--- config.mk ---
export PLATFORM = ihp-sg13g2
export DESIGN_NAME = fetch_unit_flat
export DESIGN_NICKNAME = d
export VERILOG_FILES = /design/src/rtl/fetch_unit_if.sv /design/src/rtl/fetch_unit.sv /design/src/flat_wrapper.sv
export SDC_FILE = /design/constraint.sdc
export NUM_CORES = 1
export LEC_CHECK = 0
export BUFFER_PORTS_ARGS = -buffer_cell sg13g2_buf_2
export CORE_ASPECT_RATIO = 2
export CORE_MARGIN = 20
export CORE_UTILIZATION = 39
export DETAILED_ROUTE_END_ITERATION = 6
export PLACE_DENSITY = 0.71
export REMOVE_ABC_BUFFERS = 1
export SYNTH_ARGS = -nofsm -noshare
export SYNTH_HDL_FRONTEND = slang
export SYNTH_SLANG_ARGS = --single-unit
--- constraint.sdc ---
create_clock -name clk -period 2.4 [get_ports clk]
set_input_delay 0.6 -clock clk [delete_from_list [all_inputs] [get_ports clk]]
set_output_delay 0.6 -clock clk [all_outputs]
set_load 0.02 [all_outputs]
--- src/rtl/fetch_unit_if.sv ---
// Bundle between the fetch unit and its surroundings: control-unit redirect,
// downstream stall, instruction-memory read port and the fetched instruction.
interface fetch_unit_if;
    logic        br_sel;
    logic [31:0] alu_data;
    logic        stall;
    logic        imem_req;
    logic [31:0] imem_addr;
    logic        imem_rvalid;
    logic [31:0] imem_rdata;
    logic [31:0] inst;
    logic        inst_valid;
    logic [31:0] pc;
    logic [31:0] pc_four;
    logic        misalign_err;
    logic [31:0] fetch_cnt;

    modport master (
        input  br_sel, alu_data, stall, imem_rvalid, imem_rdata,
        output imem_req, imem_addr, inst, inst_valid, pc, pc_four,
        misalign_err, fetch_cnt
    );

    modport slave (
        output br_sel, alu_data, stall, imem_rvalid, imem_rdata,
        input  imem_req, imem_addr, inst, inst_valid, pc, pc_four,
        misalign_err, fetch_cnt
    );
endinterface

--- src/rtl/fetch_unit.sv ---
// Single-outstanding instruction fetch unit: IDLE/FETCH/WAIT/HOLD/ERROR FSM.
// Optional FETCH_PERF_CNT_EN adds a wrapping retired-instruction counter.
module fetch_unit #(
    parameter logic [31:0] RESET_PC = 32'h0000_0000
) (
    input  logic          clk,
    input  logic          rst,
    fetch_unit_if.master  bus
);
    localparam logic [31:0] NOP = 32'h0000_0013;

    typedef enum logic [2:0] {
        IDLE  = 3'd0,
        FETCH = 3'd1,
        WAIT  = 3'd2,
        HOLD  = 3'd3,
        ERROR = 3'd4
    } state_t;

    state_t      r_state;
    logic        r_imem_req;
    logic [31:0] r_pc;
    logic [31:0] r_pc_four;
    logic [31:0] r_inst;
    logic        r_inst_valid;
    logic        r_misalign_err;

    logic [31:0] w_target;
    logic [31:0] w_next_pc;
    logic        w_misalign;
    logic        w_consume;

    // Next-pc selection; only meaningful on a consume cycle.
    always_comb begin
        w_target  = {bus.alu_data[31:1], 1'b0};
        w_consume = (r_state == HOLD) && !bus.stall;
        if (bus.br_sel) begin
            w_next_pc  = w_target;
            w_misalign = w_target[1];
        end else begin
            w_next_pc  = r_pc + 32'd4;
            w_misalign = 1'b0;
        end
    end

    // Fetch FSM with registered outputs.
    always_ff @(posedge clk) begin
        if (rst) begin
            r_state        <= IDLE;
            r_imem_req     <= 1'b0;
            r_pc           <= RESET_PC;
            r_pc_four      <= RESET_PC + 32'd4;
            r_inst         <= NOP;
            r_inst_valid   <= 1'b0;
            r_misalign_err <= 1'b0;
        end else begin
            case (r_state)
                IDLE: begin
                    r_state    <= FETCH;
                    r_imem_req <= 1'b1;
                end
                FETCH: begin
                    r_state    <= WAIT;
                    r_imem_req <= 1'b0;
                end
                WAIT: begin
                    if (bus.imem_rvalid) begin
                        r_inst       <= bus.imem_rdata;
                        r_inst_valid <= 1'b1;
                        r_state      <= HOLD;
                    end
                end
                HOLD: begin
                    if (w_consume) begin
                        r_inst_valid <= 1'b0;
                        r_inst       <= NOP;
                        if (w_misalign) begin
                            // pc is kept pointing at the offending branch
                            r_misalign_err <= 1'b1;
                            r_state        <= ERROR;
                        end else begin
                            r_pc       <= w_next_pc;
                            r_pc_four  <= w_next_pc + 32'd4;
                            r_imem_req <= 1'b1;
                            r_state    <= FETCH;
                        end
                    end
                end
                ERROR: begin
                    r_imem_req   <= 1'b0;
                    r_inst_valid <= 1'b0;
                    r_inst       <= NOP;
                end
                default: begin
                    r_state      <= ERROR;
                    r_imem_req   <= 1'b0;
                    r_inst_valid <= 1'b0;
                    r_inst       <= NOP;
                end
            endcase
        end
    end

`ifdef FETCH_PERF_CNT_EN
    logic [31:0] r_fetch_cnt;

    // Retired-instruction counter, wraps at 2^32.
    always_ff @(posedge clk) begin
        if (rst) begin
            r_fetch_cnt <= 32'd0;
        end else if (w_consume) begin
            r_fetch_cnt <= r_fetch_cnt + 32'd1;
        end
    end

    assign bus.fetch_cnt = r_fetch_cnt;
`else
    assign bus.fetch_cnt = 32'd0;
`endif

    assign bus.imem_req     = r_imem_req;
    assign bus.imem_addr    = r_pc;
    assign bus.inst         = r_inst;
    assign bus.inst_valid   = r_inst_valid;
    assign bus.pc           = r_pc;
    assign bus.pc_four      = r_pc_four;
    assign bus.misalign_err = r_misalign_err;
endmodule

--- src/flat_wrapper.sv ---
// flat-port wrapper written by rule: the top's interface ports become plain ports
module fetch_unit_flat 
#(
    parameter logic [31:0] RESET_PC = 32'h0000_0000
)
  (clk, rst, bus_br_sel, bus_alu_data, bus_stall, bus_imem_rvalid, bus_imem_rdata, bus_imem_req, bus_imem_addr, bus_inst, bus_inst_valid, bus_pc, bus_pc_four, bus_misalign_err, bus_fetch_cnt);
  fetch_unit_if bus_i ();
  input  logic clk;
  input  logic rst;
  input wire logic [$bits(bus_i.br_sel)-1:0] bus_br_sel;
  input wire logic [$bits(bus_i.alu_data)-1:0] bus_alu_data;
  input wire logic [$bits(bus_i.stall)-1:0] bus_stall;
  input wire logic [$bits(bus_i.imem_rvalid)-1:0] bus_imem_rvalid;
  input wire logic [$bits(bus_i.imem_rdata)-1:0] bus_imem_rdata;
  output wire logic [$bits(bus_i.imem_req)-1:0] bus_imem_req;
  output wire logic [$bits(bus_i.imem_addr)-1:0] bus_imem_addr;
  output wire logic [$bits(bus_i.inst)-1:0] bus_inst;
  output wire logic [$bits(bus_i.inst_valid)-1:0] bus_inst_valid;
  output wire logic [$bits(bus_i.pc)-1:0] bus_pc;
  output wire logic [$bits(bus_i.pc_four)-1:0] bus_pc_four;
  output wire logic [$bits(bus_i.misalign_err)-1:0] bus_misalign_err;
  output wire logic [$bits(bus_i.fetch_cnt)-1:0] bus_fetch_cnt;
  assign bus_i.br_sel = bus_br_sel;
  assign bus_i.alu_data = bus_alu_data;
  assign bus_i.stall = bus_stall;
  assign bus_i.imem_rvalid = bus_imem_rvalid;
  assign bus_i.imem_rdata = bus_imem_rdata;
  assign bus_imem_req = bus_i.imem_req;
  assign bus_imem_addr = bus_i.imem_addr;
  assign bus_inst = bus_i.inst;
  assign bus_inst_valid = bus_i.inst_valid;
  assign bus_pc = bus_i.pc;
  assign bus_pc_four = bus_i.pc_four;
  assign bus_misalign_err = bus_i.misalign_err;
  assign bus_fetch_cnt = bus_i.fetch_cnt;
  fetch_unit #(.RESET_PC(RESET_PC)) u_core (.clk(clk), .rst(rst), .bus(bus_i));
endmodule
==> results.txt, run 1 <==
* Run status: finished, violations left
* Failing checks: fanout limit
- Post-layout power: 4.20 mW
* Fin crit period: 2.16 ns
- Buffers inserted during clock tree synthesis total 17.
- Synthesis inferred 99 register bits.
- The count of endpoints failing hold in the final timing report came to 0.
* Power per cell area: 286 mW/mm2
- In this run the standard cell core region covers 0.0296 mm2.
* Peak per-stage delay on the critical path: 0.34 ns
- FF-to-FF Start: u_core.bus.imem_addr[5]
* Share of synthesized area spent on multiplexers: 1.24%
- Port Buf Inserts: 195
- Seq/Total Area, Yosys: 41.4%
- Post-synthesis xor/xnor area fraction: 3.84%
* Most frequent standard cell in the layout excluding fill and tap cells: sg13g2_buf_2
- Count of mapped cells out of synthesis: 816
* Metal3 Wirelength: 13,000 um
* Tapcells inserted: 0
- Type of destination of the critical path: register
- The H-tree was split into 4 levels.
* Row count: 64
* Global placer's final weighted congestion: 0.560
* Critical path launch point type: register
- The detail route stage leaves a number of antenna-violating nets equal to 0.
* Storage cell area: 0.00485 mm2
* Max frequency: 463 MHz
* Clk Latency, worst-skew pair: 0.31 ns
- Largest fanout on the critical path: 8
- After the flow finishes, the layout carries non-filler instances totaling 1,133.
- After synthesis, the largest family of logic cells by area is simple AND/OR/NAND/NOR gates.
* Crit path kind: register to register
- CTS root buf: sg13g2_buf_8
- Commonest cells after routing, fill and taps aside: sg13g2_buf_2 (202), sg13g2_dfrbpq_1 (99), sg13g2_tiehi (99)
- Fill cells in the final layout number 1,821.
- Area growth from synthesis to final layout: 25.0%
* Largest net degree at the start of global routing: 17
- Number of setup violations in the final report: 0
* Count of cells along the worst hold path: 2
- The tool flagged a number of max-cap violations equal to 0.
- Die width: 163 um
- After detailed routing, the number of remaining DRC violations is 0.
- The min-delay analysis places its worst path in the category register to register.
- The clock arrives with 0.0127 ns of skew.
- STA puts the critical path data arrival time at 2.33 ns.
- Via count: 6,247
- Compound-Gate Fraction of Synth Area: 11.9%
- RSZ-0062 raised after global routing: false
- Post-DR wirelength/cell: 26.1 um
* Antenna diode count: 0
- Die Height: 285 um
- Pin slew with the least headroom to its limit: 0.375 ns
- Number of global-route vias before repair: 5,957
- TritonCTS built the clock tree.
- Fraction of layout instances using a drive strength above 1: 20.5%
* First-pass GRT wire length: 43,400 um
- The number of max-fanout violations in the final report is 1.
* CTS clock-pin slew for the worst setup and hold paths: 0.03 ns
* Routed Metal4 length: 1130 um
* Leakage dissipation: 995 nW
- After layout, the worst path uses 89.9% of the clock period.
- Finished layout cell area: 0.0147 mm2
- The worst-case IR drop observed on VDD is 0.0116 V.
- The endpoint identified for the worst register-to-register timing path is u_core.bus.pc_four[31].
- Setup slack, reg-to-reg: 0.24 ns
- For this run, the post-layout net count is 1,191.
* Unique masters post-synth: 36
* Crit path required time: 2.57 ns
- For hold timing, the worst endpoint is u_core.bus.misalign_err.
* CTS Buffer Depth: 2
* Number of search-and-repair iterations in the first detailed-routing pass: 4
- Each instance of the synthesized netlist takes up on average 14.4 um2.
* Count of warnings emitted by yosys: 1
- Cell area after synthesis: 0.0117 mm2
- Via count normalized by instance count: 5.51
- Startpoint of the lowest-slack hold path: u_core.bus.misalign_err
* Estimated wirelength of the detail-placed design: 24,800 um
- For this block, the routed nets add up to 29,500 um of wire.
* Die area: 0.0464 mm2
* List of cells traversed by the critical path: and4_1, nand4_1, xor2_1, o21ai_1, and4_1, and3_1, a21o_1, nand4_1
- Global-route total usage across every layer: 8.43%
* Metal2 layer wirelength in the final routing: 15,400 um
* Post-DP Area: 0.0138 mm2
* Max-slew headroom at the worst pin: 85.1%
* Initial Utilization: 39.6%
- The first routing iteration left 387 violations.
- CTS saw 99 sinks.
* Depth of the worst register-to-register path: 8
* Slew Limit Fails: 0
- The slowest stage of the critical path belongs to the cell sg13g2_and4_1.
* Number of antenna violations at the first check in global routing: 0
* Count of boundary I/O pins: 232
* Number of cells after detailed placement: 1,100
- Summing all multi-input logic gate instances after layout gives 0.00535 mm2.
* Congestion Overflow GR: 0
- Final cell utilization of the core: 49.5%
* Simple-gate share of the synthesized area: 28.6%
final cells by class:
| class | instances | share of cell area [%] |
|---|---|---|
| clock buffer | 17 | 5.11 |
| timing repair buffer | 299 | 17.7 |
| inverter | 15 | 0.557 |
| tie | 134 | 6.63 |
| multi-input combinational | 556 | 36.5 |
| sequential | 99 | 33.1 |
| clock inverter | 13 | 0.482 |
worst max-delay path: cells and delay by family (launching register included):
family | cells | cell delay [ns]
flops | 1 | 0.25
simple gates | 5 | 1.20
compound gates | 2 | 0.43
xor+xnor | 1 | 0.13
layer usage:
metal / GRT usage [%] / up-vias / part of all wire [%]
Metal1: - / 3297 / -
Metal2: 21.9 / 2780 / 52
Metal3: 12.5 / 170 / 44
Metal4: 0.410 / 0 / 3.8
Metal5: 0 / - / 0
cells in the mapped netlist:
cell	count	area, um2
sg13g2_xor2_1	11	160
sg13g2_buf_2	13	118
sg13g2_buf_1	107	777
sg13g2_nand2b_1	11	99.8
sg13g2_or2_2	1	10.9
sg13g2_and4_1	10	145
sg13g2_or3_1	2	25.4
sg13g2_nand2_1	89	646
sg13g2_nand2_2	1	10.9
sg13g2_buf_4	10	145
sg13g2_or2_1	8	72.6
sg13g2_tiehi	1	7.26
sg13g2_a21oi_1	58	526
sg13g2_and2_1	17	154
sg13g2_mux2_1	8	145
sg13g2_or4_1	4	58.1
sg13g2_nor2b_1	19	172
sg13g2_nand3_1	30	272
sg13g2_a22oi_1	34	369
sg13g2_and3_1	10	127
sg13g2_nor3_1	30	272
sg13g2_buf_8	11	259
sg13g2_nor3_2	3	49.0
sg13g2_nor4_2	4	87.1
sg13g2_inv_1	15	81.6
sg13g2_nor4_1	13	142
sg13g2_dfrbpq_1	99	4850
sg13g2_buf_16	3	136
sg13g2_xnor2_1	20	290
sg13g2_tielo	1	7.26
sg13g2_a221oi_1	6	87.1
sg13g2_nand4_1	26	283
sg13g2_o21ai_1	39	354
sg13g2_a21o_1	5	63.5
sg13g2_nand3b_1	4	50.8
sg13g2_nor2_1	93	675
stage by stage:
stage                     setup slack, ns  hold slack (ns)  TNS (ns)
after floorplan                    -0.428            0.279     -2.06
after global placement             0.0453            0.282         0
after detailed placement           0.0264            0.292         0
after CTS                           0.230            0.301         0
after global routing              0.00342            0.320         0
final                               0.242            0.294         0
sequential cells by signal, indices dropped and copies added (netlist names):
register and cells:
u_core.bus.imem_addr 30, u_core.bus.misalign_err 1, u_core.r_state 3, u_core.bus.pc_four 31
u_core.bus.inst 32, u_core.bus.inst_valid 1, u_core.bus.imem_req 1
where the power goes:
part	internal (mW)	switching, mW	total (mW)
sequential	2.28	0.0196	2.30
combinational	0.130	0.222	0.352
clock	1.02	0.530	1.55
total	3.43	0.771	4.20
kinds of logic after synthesis:
group | after synthesis
simple gates | 375
buf+inv | 159
xor+xnor | 31
other cells | 2
mux | 8
flops | 99
compound gates | 142
how the worst max path moves through the flow:
stage                                        start                      to  depth (start not counted)
after global routing       u_core.bus.imem_addr[5]  u_core.bus.pc_four[19]                          9
after detailed placement                bus_br_sel  u_core.bus.pc_four[22]                         12
after CTS                 u_core.bus.imem_addr[11]  u_core.bus.pc_four[26]                          8
after floorplan                          bus_stall  u_core.bus.pc_four[31]                          8
final                      u_core.bus.imem_addr[5]  u_core.bus.pc_four[31]                          8
after global placement                  bus_br_sel  u_core.bus.pc_four[22]                         12
timing repair:
item / CTS / global route
endpoints found under the setup margin: 0 / 7
gates resized for setup: 0 / 0
setup buffers: 0 / 3
hold buffers: 0 / 0
Note: power is estimated with default switching activity, not from simulation.
==> run 2: changes to the inputs <==
==> constraint.sdc (replaced) <==
create_clock -name clk -period 2.3 [get_ports clk]
set_input_delay 0.575 -clock clk [delete_from_list [all_inputs] [get_ports clk]]
set_output_delay 0.575 -clock clk [all_outputs]
set_load 0.02 [all_outputs]
==> run 2 against run 1 <==
Net effect: the run still ends with fanout limit unresolved; clock skew fell by 0.0056 ns; fmax rose by 3.9%; wire length fell by 1.6%; sequential share of layout area fell by 0.21 points; largest cell class unchanged.
==> results.txt, run 2 (synthesis gave the netlist of run 1 again) <==
- Register share of total power: 54.9% (about the same)
- The total of buffers placed on input and output ports came to 195 (unchanged).
- Number of violations of the max-capacitance limit: 0 (unchanged)
- Post-route DRC: 0 (unchanged)
- The number of max-fanout violations in the final report came to 1 (unchanged).
- The full die area came to 0.0464 mm2 (unchanged).
- The number of buffers created by CTS was 17 (unchanged).
- The initial antenna violation count is 0 (unchanged).
- Estimated wirelength of the detail-placed design: 24,300 um (-1.7%)
- The count of cell instances traversed by the critical path was 10 (+2).
* Commonest cells after routing, fill and taps aside: sg13g2_buf_2 (204), sg13g2_dfrbpq_1 (99), sg13g2_tiehi (99)
* RSZ-0062 raised after global routing: false
- The reported net switching power came to 798 uW (+3.5%).
- Final hold vios: 0 (unchanged)
- CTS Buffer Depth: 2 (unchanged)
- The internal reg-to-reg setup slack came to 0.22 ns (-0.02 ns).
- The number of well-tap cells placed came to 0 (unchanged).
- List of cells traversed by the critical path: nand4_1, buf_2, buf_1, nor4_2, nor3_1, nor4_2, and4_1, and3_1, a21o_1, nand4_1
- The static power due to leakage is 993 nW (-0.18%).
- Number of search-and-repair iterations in the first detailed-routing pass: 4 (unchanged)
- Deepest level of the CTS H-tree: 4 (unchanged)
- Crit path launch: u_core.bus.imem_addr[5]
- The worst hold path belongs to the class register to register.
- The die boundary height was 285 um (unchanged).
- Pin slew with the least headroom to its limit: 0.332 ns (-0.0425 ns)
- The per-cell routed wire length came to 25.4 um (-2.4%).
* Crit path required time: 2.47 ns (-0.10 ns)
- FF-to-FF Start: u_core.bus.imem_addr[5]
- Peak per-stage delay on the critical path: 0.32 ns (-0.02 ns)
* Fill cell count: 1,814 (-0.38%)
- Slew Limit Fails: 0 (unchanged)
- The number of buffer and inverter instances along the worst setup path was 2 (+2).
- The number of nets with antenna violations after detailed routing came to 0 (unchanged).
* Kind of cell with the highest combined delay on the critical path: simple AND/OR/NAND/NOR gates
- The clock net sink count came to 99 (unchanged).
* Most frequent standard cell in the layout excluding fill and tap cells: sg13g2_buf_2
* Count of boundary I/O pins: 232 (unchanged)
* Post-cts repair resize count: 0 (unchanged)
- Storage cell area: 0.00485 mm2 (unchanged)
- The core occupancy in the finished layout is 49.8% (+0.31 points).
- The number of diodes was 0 (unchanged).
- The switching share of power came to 18.2% (-0.12 points).
- Footprint of the multi-input gates: 0.00535 mm2 (unchanged)
- The die boundary width is 163 um (unchanged).
- The root buffer cell chosen for the clock tree is sg13g2_buf_8.
- The shortest period the worst path allows came to 2.08 ns (-0.0813 ns).
* Congestion Overflow GR: 0 (unchanged)
* Part of the total power dissipated in combinational logic: 8.4% (about the same)
- The worst-case setup margin in the final layout was 0.224 ns (-0.0187 ns).
- Relative to the synthesized area, the layout overhead comes to 25.8%.
* Max-slew headroom at the worst pin: 86.8% (+1.7 points)
- Crit path kind: register to register
- Failing checks: fanout limit
- Initial Utilization: 39.6% (unchanged)
- The worst slack at placement is -0.0697 ns (-0.0961 ns).
- Type of destination of the critical path: register
- Max frequency: 482 MHz (+3.9%)
- The clock edge transition at the registers on the reported setup and hold paths was 0.03 ns (about the same).
- Via count normalized by instance count: 5.50 (-0.22%)
- The fraction of the cycle the final worst path needs was 90.3% (+0.37 points).
* Part of the power in the clock network: 36.7% (about the same)
- The largest fanout on the critical path came to 7 (-1).
* Standard cell core area: 0.0296 mm2 (unchanged)
- Row count: 64 (unchanged)
- Finished layout cell area: 0.0148 mm2 (+0.63%)
- The global-route usage over all layers came to 8.34% (-0.090 points).
- Flip-flop count of the largest register, all copies and words added: 32 (unchanged)
* Power per cell area: 297 mW/mm2 (+3.6%)
* Starting DRC count in detailed routing: 370 (-4.4%)
- The depth of the worst register-to-register path is 10 (+2).
- Power Internal: 3.58 mW (+4.4%)
* Run status: finished, violations left
* Critical path launch point type: register
- The ratio of cells with drive above 1 in the final layout is 20.7% (+0.19 points).
- In this run the worst setup path terminates at u_core.bus.pc_four[31].
- Max stage delay cell, worst path: sg13g2_and4_1
- The wire length after detailed routing was 29,000 um (-1.6%).
* Clk Latency, worst-skew pair: 0.30 ns (about the same)
* Post-DP Area: 0.0139 mm2 (+0.67%)
- TritonCTS built the clock tree.
* Total Nets Final: 1,200 (+0.76%)
* First-pass GRT wire length: 43,100 um (-0.75%)
- Global placer's final weighted congestion: 0.561 (+0.14%)
- The maximum number of pins on one net before global-route repair came to 17 (unchanged).
- The largest vdd supply drop came to 0.00777 V (-33%).
- The setup-violating endpoint count in the final report was 0 (unchanged).
- The number of global-route vias before repair was 6,170 (+3.6%).
- Signal arrival time at the worst endpoint: 2.25 ns (-0.08 ns)
- Via count: 6,283 (+0.58%)
- The endpoint identified for the worst register-to-register timing path is u_core.bus.pc_four[31].
- Clock tree skew after final layout: 0.00709 ns (-0.00561 ns)
## run 2: changes by cell type in the layout (fill, tap and decap cells not counted)
cell,previous run,this run
sg13g2_buf_1,93,98
sg13g2_buf_8,4,5
sg13g2_buf_2,202,204
sg13g2_buf_4,1,2
## run 2: cell type report
class                           count  area share, %
Timing Repair Buffer              308           18.2
Tie cell                          134           6.59
Clock buffer                       17           5.08
Sequential cell                    99           32.9
Inverter                           15          0.553
Multi-Input combinational cell    556           36.2
Clock inverter                     13          0.479
## run 2: stage by stage
step	cells	TNS, ns	total power, mW	hold slack (ns)
global placement	1109	-0.110	2.79	0.283
CTS	1139	0	4.41	0.293
global route	1142	0	4.53	0.320
finish	1142	0	4.38	0.287
detailed placement	1109	-0.411	2.79	0.284
floorplan	804	-3.67	2.61	0.279
## run 2: power by group through the flow
stage | combinational, mW | clock (mW) | sequential [mW]
after floorplan | 0.161 | 0 | 2.45
after global placement | 0.361 | 0 | 2.42
after detailed placement | 0.364 | 0 | 2.43
after CTS | 0.366 | 1.64 | 2.40
after global routing | 0.407 | 1.71 | 2.41
final | 0.369 | 1.61 | 2.40
## run 2: worst register-to-register path, delay by kind of cell, from the launching register on
family / cells / stage delay, ns
compound gates: 1 / 0.15
buf+inv: 2 / 0.28
flops: 1 / 0.25
simple gates: 7 / 1.27
## run 2: worst min-delay path by stage
stage | from | end | slack, ns | depth (start not counted)
finish | u_core.bus.misalign_err | u_core.bus.misalign_err | 0.29 | 2
global route | u_core.bus.misalign_err | u_core.bus.misalign_err | 0.32 | 2
CTS | u_core.bus.misalign_err | u_core.bus.misalign_err | 0.29 | 2
detailed placement | u_core.bus.misalign_err | u_core.bus.misalign_err | 0.28 | 2
global placement | u_core.bus.misalign_err | u_core.bus.misalign_err | 0.28 | 2
floorplan | u_core.r_state[2] | u_core.r_state[1] | 0.28 | 1
## run 2: per-layer routing
metal / GRT usage [%] / vias up / routed length [um]
Metal5: 0 / - / 0
Metal4: 0.0195 / 0 / 925
Metal3: 12.7 / 152 / 13000
Metal2: 21.6 / 2821 / 15100
Metal1: - / 3310 / -
## run 2: repair_timing
item / CTS / global route
setup endpoints to repair: 0 / 6
setup buffers: 0 / 3
hold buffers: 0 / 0
==> run 3: changes to the inputs <==
--- a/config.mk
+++ b/config.mk
@@ -5,12 +5,12 @@
 export SDC_FILE = /design/constraint.sdc
 export NUM_CORES = 1
 export LEC_CHECK = 0
-export BUFFER_PORTS_ARGS = -buffer_cell sg13g2_buf_2
 export CORE_ASPECT_RATIO = 2
 export CORE_MARGIN = 20
 export CORE_UTILIZATION = 39
 export DETAILED_ROUTE_END_ITERATION = 6
-export PLACE_DENSITY = 0.71
+export DONT_BUFFER_PORTS = 1
+export PLACE_DENSITY = 0.62
 export REMOVE_ABC_BUFFERS = 1
 export SYNTH_ARGS = -nofsm -noshare
 export SYNTH_HDL_FRONTEND = slang
==> run 3 against run 2 <==
Net effect: the flow still finishes with violations (fanout limit); clock skew increased by 0.0051 ns; clock power hardly changed; final cell count is 19% lower; power fell by 2.4%; critical path depth up 1; global-route usage is 0.52 points lower; die area unchanged; clock-buffer cell count stayed put; hold slack improved by 0.032 ns; critical endpoint is now u_core.bus.pc_four[22]; largest power group unchanged.
==> results.txt, run 3 (synthesis gave the netlist of run 1 again) <==
- Flip-flop count of the largest register, all copies and words added: 32 (unchanged)
- Initial Utilization: 39.6% (unchanged)
* Deepest level of the CTS H-tree: 4 (unchanged)
* Starting DRC count in detailed routing: 327 (-12%)
* Number of buffers inserted by post-CTS setup repair: 0 (unchanged)
* Post-DR wirelength/cell: 29.0 um (+14%)
- Setup repair after global routing left no endpoint under its margin.
* Register share of total power: 56.9% (+2.0 points)
- CTS Buffer Depth: 2 (unchanged)
- The path with the worst hold slack has its endpoint at u_core.bus.imem_addr[22].
- Number of search-and-repair iterations in the first detailed-routing pass: 5 (+1)
- CTS clock-pin slew for the worst setup and hold paths: 0.03 ns (about the same)
* Post-Layout Cell Count: 930 (-19%)
* Post-route DRC: 0 (unchanged)
- The number of well-tap cells placed was 0 (unchanged).
- The number of buffers created by CTS was 17 (unchanged).
* Standard cell core area: 0.0296 mm2 (unchanged)
* Net switching power: 753 uW (-5.6%)
* Commonest cells after routing, fill and taps aside: sg13g2_dfrbpq_1 (99), sg13g2_tiehi (99), sg13g2_nor2_1 (93)
* Max-slew headroom at the worst pin: 86.6% (-0.16 points)
- The number of diodes is 0 (unchanged).
* Leakage dissipation: 1080 nW (+9.3%)
- Signal arrival time at the worst endpoint: 2.28 ns (+0.03 ns)
- The internal reg-to-reg setup slack was 0.19 ns (-0.03 ns).
- The worst setup path is of the register to register kind.
- Final ANT Viol Nets: 0 (unchanged)
- The die boundary width came to 163 um (unchanged).
* Max frequency: 475 MHz (-1.4%)
- The largest vdd supply drop was 0.00730 V (-6.0%).
- In this run the most critical hold path is launched from u_core.bus.imem_addr[22].
- Power Internal: 3.52 mW (-1.7%)
- Congestion Overflow GR: 0 (unchanged)
- Post-cts repair resize count: 0 (unchanged)
* Die area: 0.0464 mm2 (unchanged)
- Port Buf Inserts: 0 (-100%)
- The sum of net half-perimeters after detailed placement came to 21,600 um (-11%).
- The tightest min-delay check is of the register to register type.
* Depth of the worst register-to-register path: 11 (+1)
- Hold Slack: 0.319 ns (+0.0318 ns)
- Number of antenna violations at the first check in global routing: 0 (unchanged)
- Number of cells after detailed placement: 900 (-19%)
- Final hold vios: 0 (unchanged)
- Row count: 64 (unchanged)
- The routed via count divided by cell count was 5.93 (+7.8%).
- FF-to-FF Start: u_core.bus.imem_addr[5]
- Pins over their fanout limit: 1 (unchanged)
* Total Nets Final: 988 (-18%)
* Slew Limit Fails: 0 (unchanged)
- Sw Share: 17.6% (-0.60 points)
* Fin crit period: 2.11 ns (+0.0296 ns)
- The cell depth of the worst hold path is 2 (unchanged).
* Count of boundary I/O pins: 232 (unchanged)
- Number of global-route vias before repair: 5,402 (-12%)
* Final worst-path cycle share: 91.6% (+1.3 points)
- The core occupancy in the finished layout was 43.1% (-6.7 points).
* Pin slew with the least headroom to its limit: 0.336 ns (+0.00391 ns)
* First-pass GRT wire length: 39,800 um (-7.7%)
- The wire length after detailed routing is 27,000 um (-7.1%).
* Finished layout cell area: 0.0128 mm2 (-13%)
* Post-layout power: 4.27 mW (-2.4%)
- Critical path launch point type: register
- The later-pin clock latency in the skew report was 0.31 ns (about the same).
* Run status: finished, violations left
* Post-DP Area: 0.0120 mm2 (-14%)
- The global-route usage over all layers is 7.82% (-0.52 points).
- Die Height: 285 um (unchanged)
- The part of the total power dissipated in combinational logic was 5.4% (-3.0 points).
- Largest fanout on the critical path: 5 (-2)
* Clock tree from TritonCTS: done
- The data required time of the worst path was 2.48 ns (about the same).
- The clock net sink count was 99 (unchanged).
- The reported max-cap violation count was 0 (unchanged).
- Clock tree skew after final layout: 0.0122 ns (+0.00510 ns)
- From synthesis to final layout, the design area changed by 8.92%.
* Largest net degree at the start of global routing: 84 (+67)
* Fraction of layout instances using a drive strength above 1: 3.23% (-17 points)
- Reg-to-reg endpoint: u_core.bus.pc_four[22]
- Part of the power in the clock network: 37.7% (+1.0 points)
- Global placer's final weighted congestion: 0.547 (-2.5%)
- The setup-violating endpoint count in the final report is 0 (unchanged).
- The checks that failed: fanout limit.
- Quantity of hold-fixing buffers added after cts: 0 (unchanged)
- Via count: 5,516 (-12%)
- The ratio of total power to cell area was 334 mW/mm2 (+13%).
* Type of destination of the critical path: register
- CTS root buf: sg13g2_buf_8
## run 3: cell types whose count changed in the layout (fill, tap and decap cells not counted), sizes merged
| cell | delta |
|---|---|
| buf | -212 |
## run 3: metrics by stage
| step | setup TNS (ns) | setup slack [ns] |
|---|---|---|
| 3_3_place_gp | 0 | 0.0111 |
| 4_1_cts | 0 | 0.209 |
| 3_5_place_dp | -0.0253 | -0.0253 |
| 6_report | 0 | 0.194 |
| 2_1_floorplan | -3.67 | -0.503 |
| 5_1_grt | 0 | 0.00726 |
## run 3: worst max path at each step
stage | start | to | slack, ns | cells past startpoint
3_5_place_dp | bus_br_sel | u_core.bus.pc_four[22] | -0.03 | 10
5_1_grt | u_core.bus.imem_addr[4] | u_core.bus.pc_four[28] | 0.007 | 11
2_1_floorplan | bus_stall | u_core.bus.pc_four[31] | -0.50 | 8
4_1_cts | u_core.bus.imem_addr[4] | u_core.bus.pc_four[31] | 0.21 | 11
3_3_place_gp | bus_br_sel | u_core.bus.pc_four[22] | 0.01 | 10
6_report | u_core.bus.imem_addr[5] | u_core.bus.pc_four[22] | 0.19 | 11
## run 3: power groups by stage
stage                     Clock (mW)  Combinational [mW]  Sequential (mW)
final                           1.61               0.229             2.43
after global routing            1.72               0.261             2.43
after CTS                       1.66               0.224             2.43
after detailed placement           0               0.223             2.46
after global placement             0               0.221             2.45
after floorplan                    0               0.161             2.45
## run 3: metal layers
metal   routed length (um)  vias up  global-route usage, %
Metal3               12300      109                   12.1
Metal1                   -     2884                      -
Metal5                   0        -                      0
Metal2               14000     2523                   20.0
Metal4                 672        0                 0.0293
## run 3: final cells by class
| cell class | count | area [um2] |
|---|---|---|
| fillers | 1903 | 16800 |
| multi-input cells | 556 | 5350 |
| flip-flops and latches | 99 | 4850 |
| tie cells | 134 | 973 |
| clock buffers | 17 | 749 |
| repair buffers | 96 | 704 |
| inverters | 15 | 81.6 |
| clock inverters | 13 | 70.8 |
## run 3: critical path, cell delays in order, from the launching register on
cell             delay (ns)
sg13g2_dfrbpq_1        0.19
sg13g2_buf_1           0.22
sg13g2_or2_1           0.14
sg13g2_mux2_1          0.10
sg13g2_nand3_1         0.16
sg13g2_buf_1           0.15
sg13g2_nor3_1          0.26
sg13g2_nand4_1         0.14
sg13g2_buf_1           0.16
sg13g2_nor4_1          0.22
sg13g2_xnor2_1         0.14
sg13g2_a21oi_1         0.08
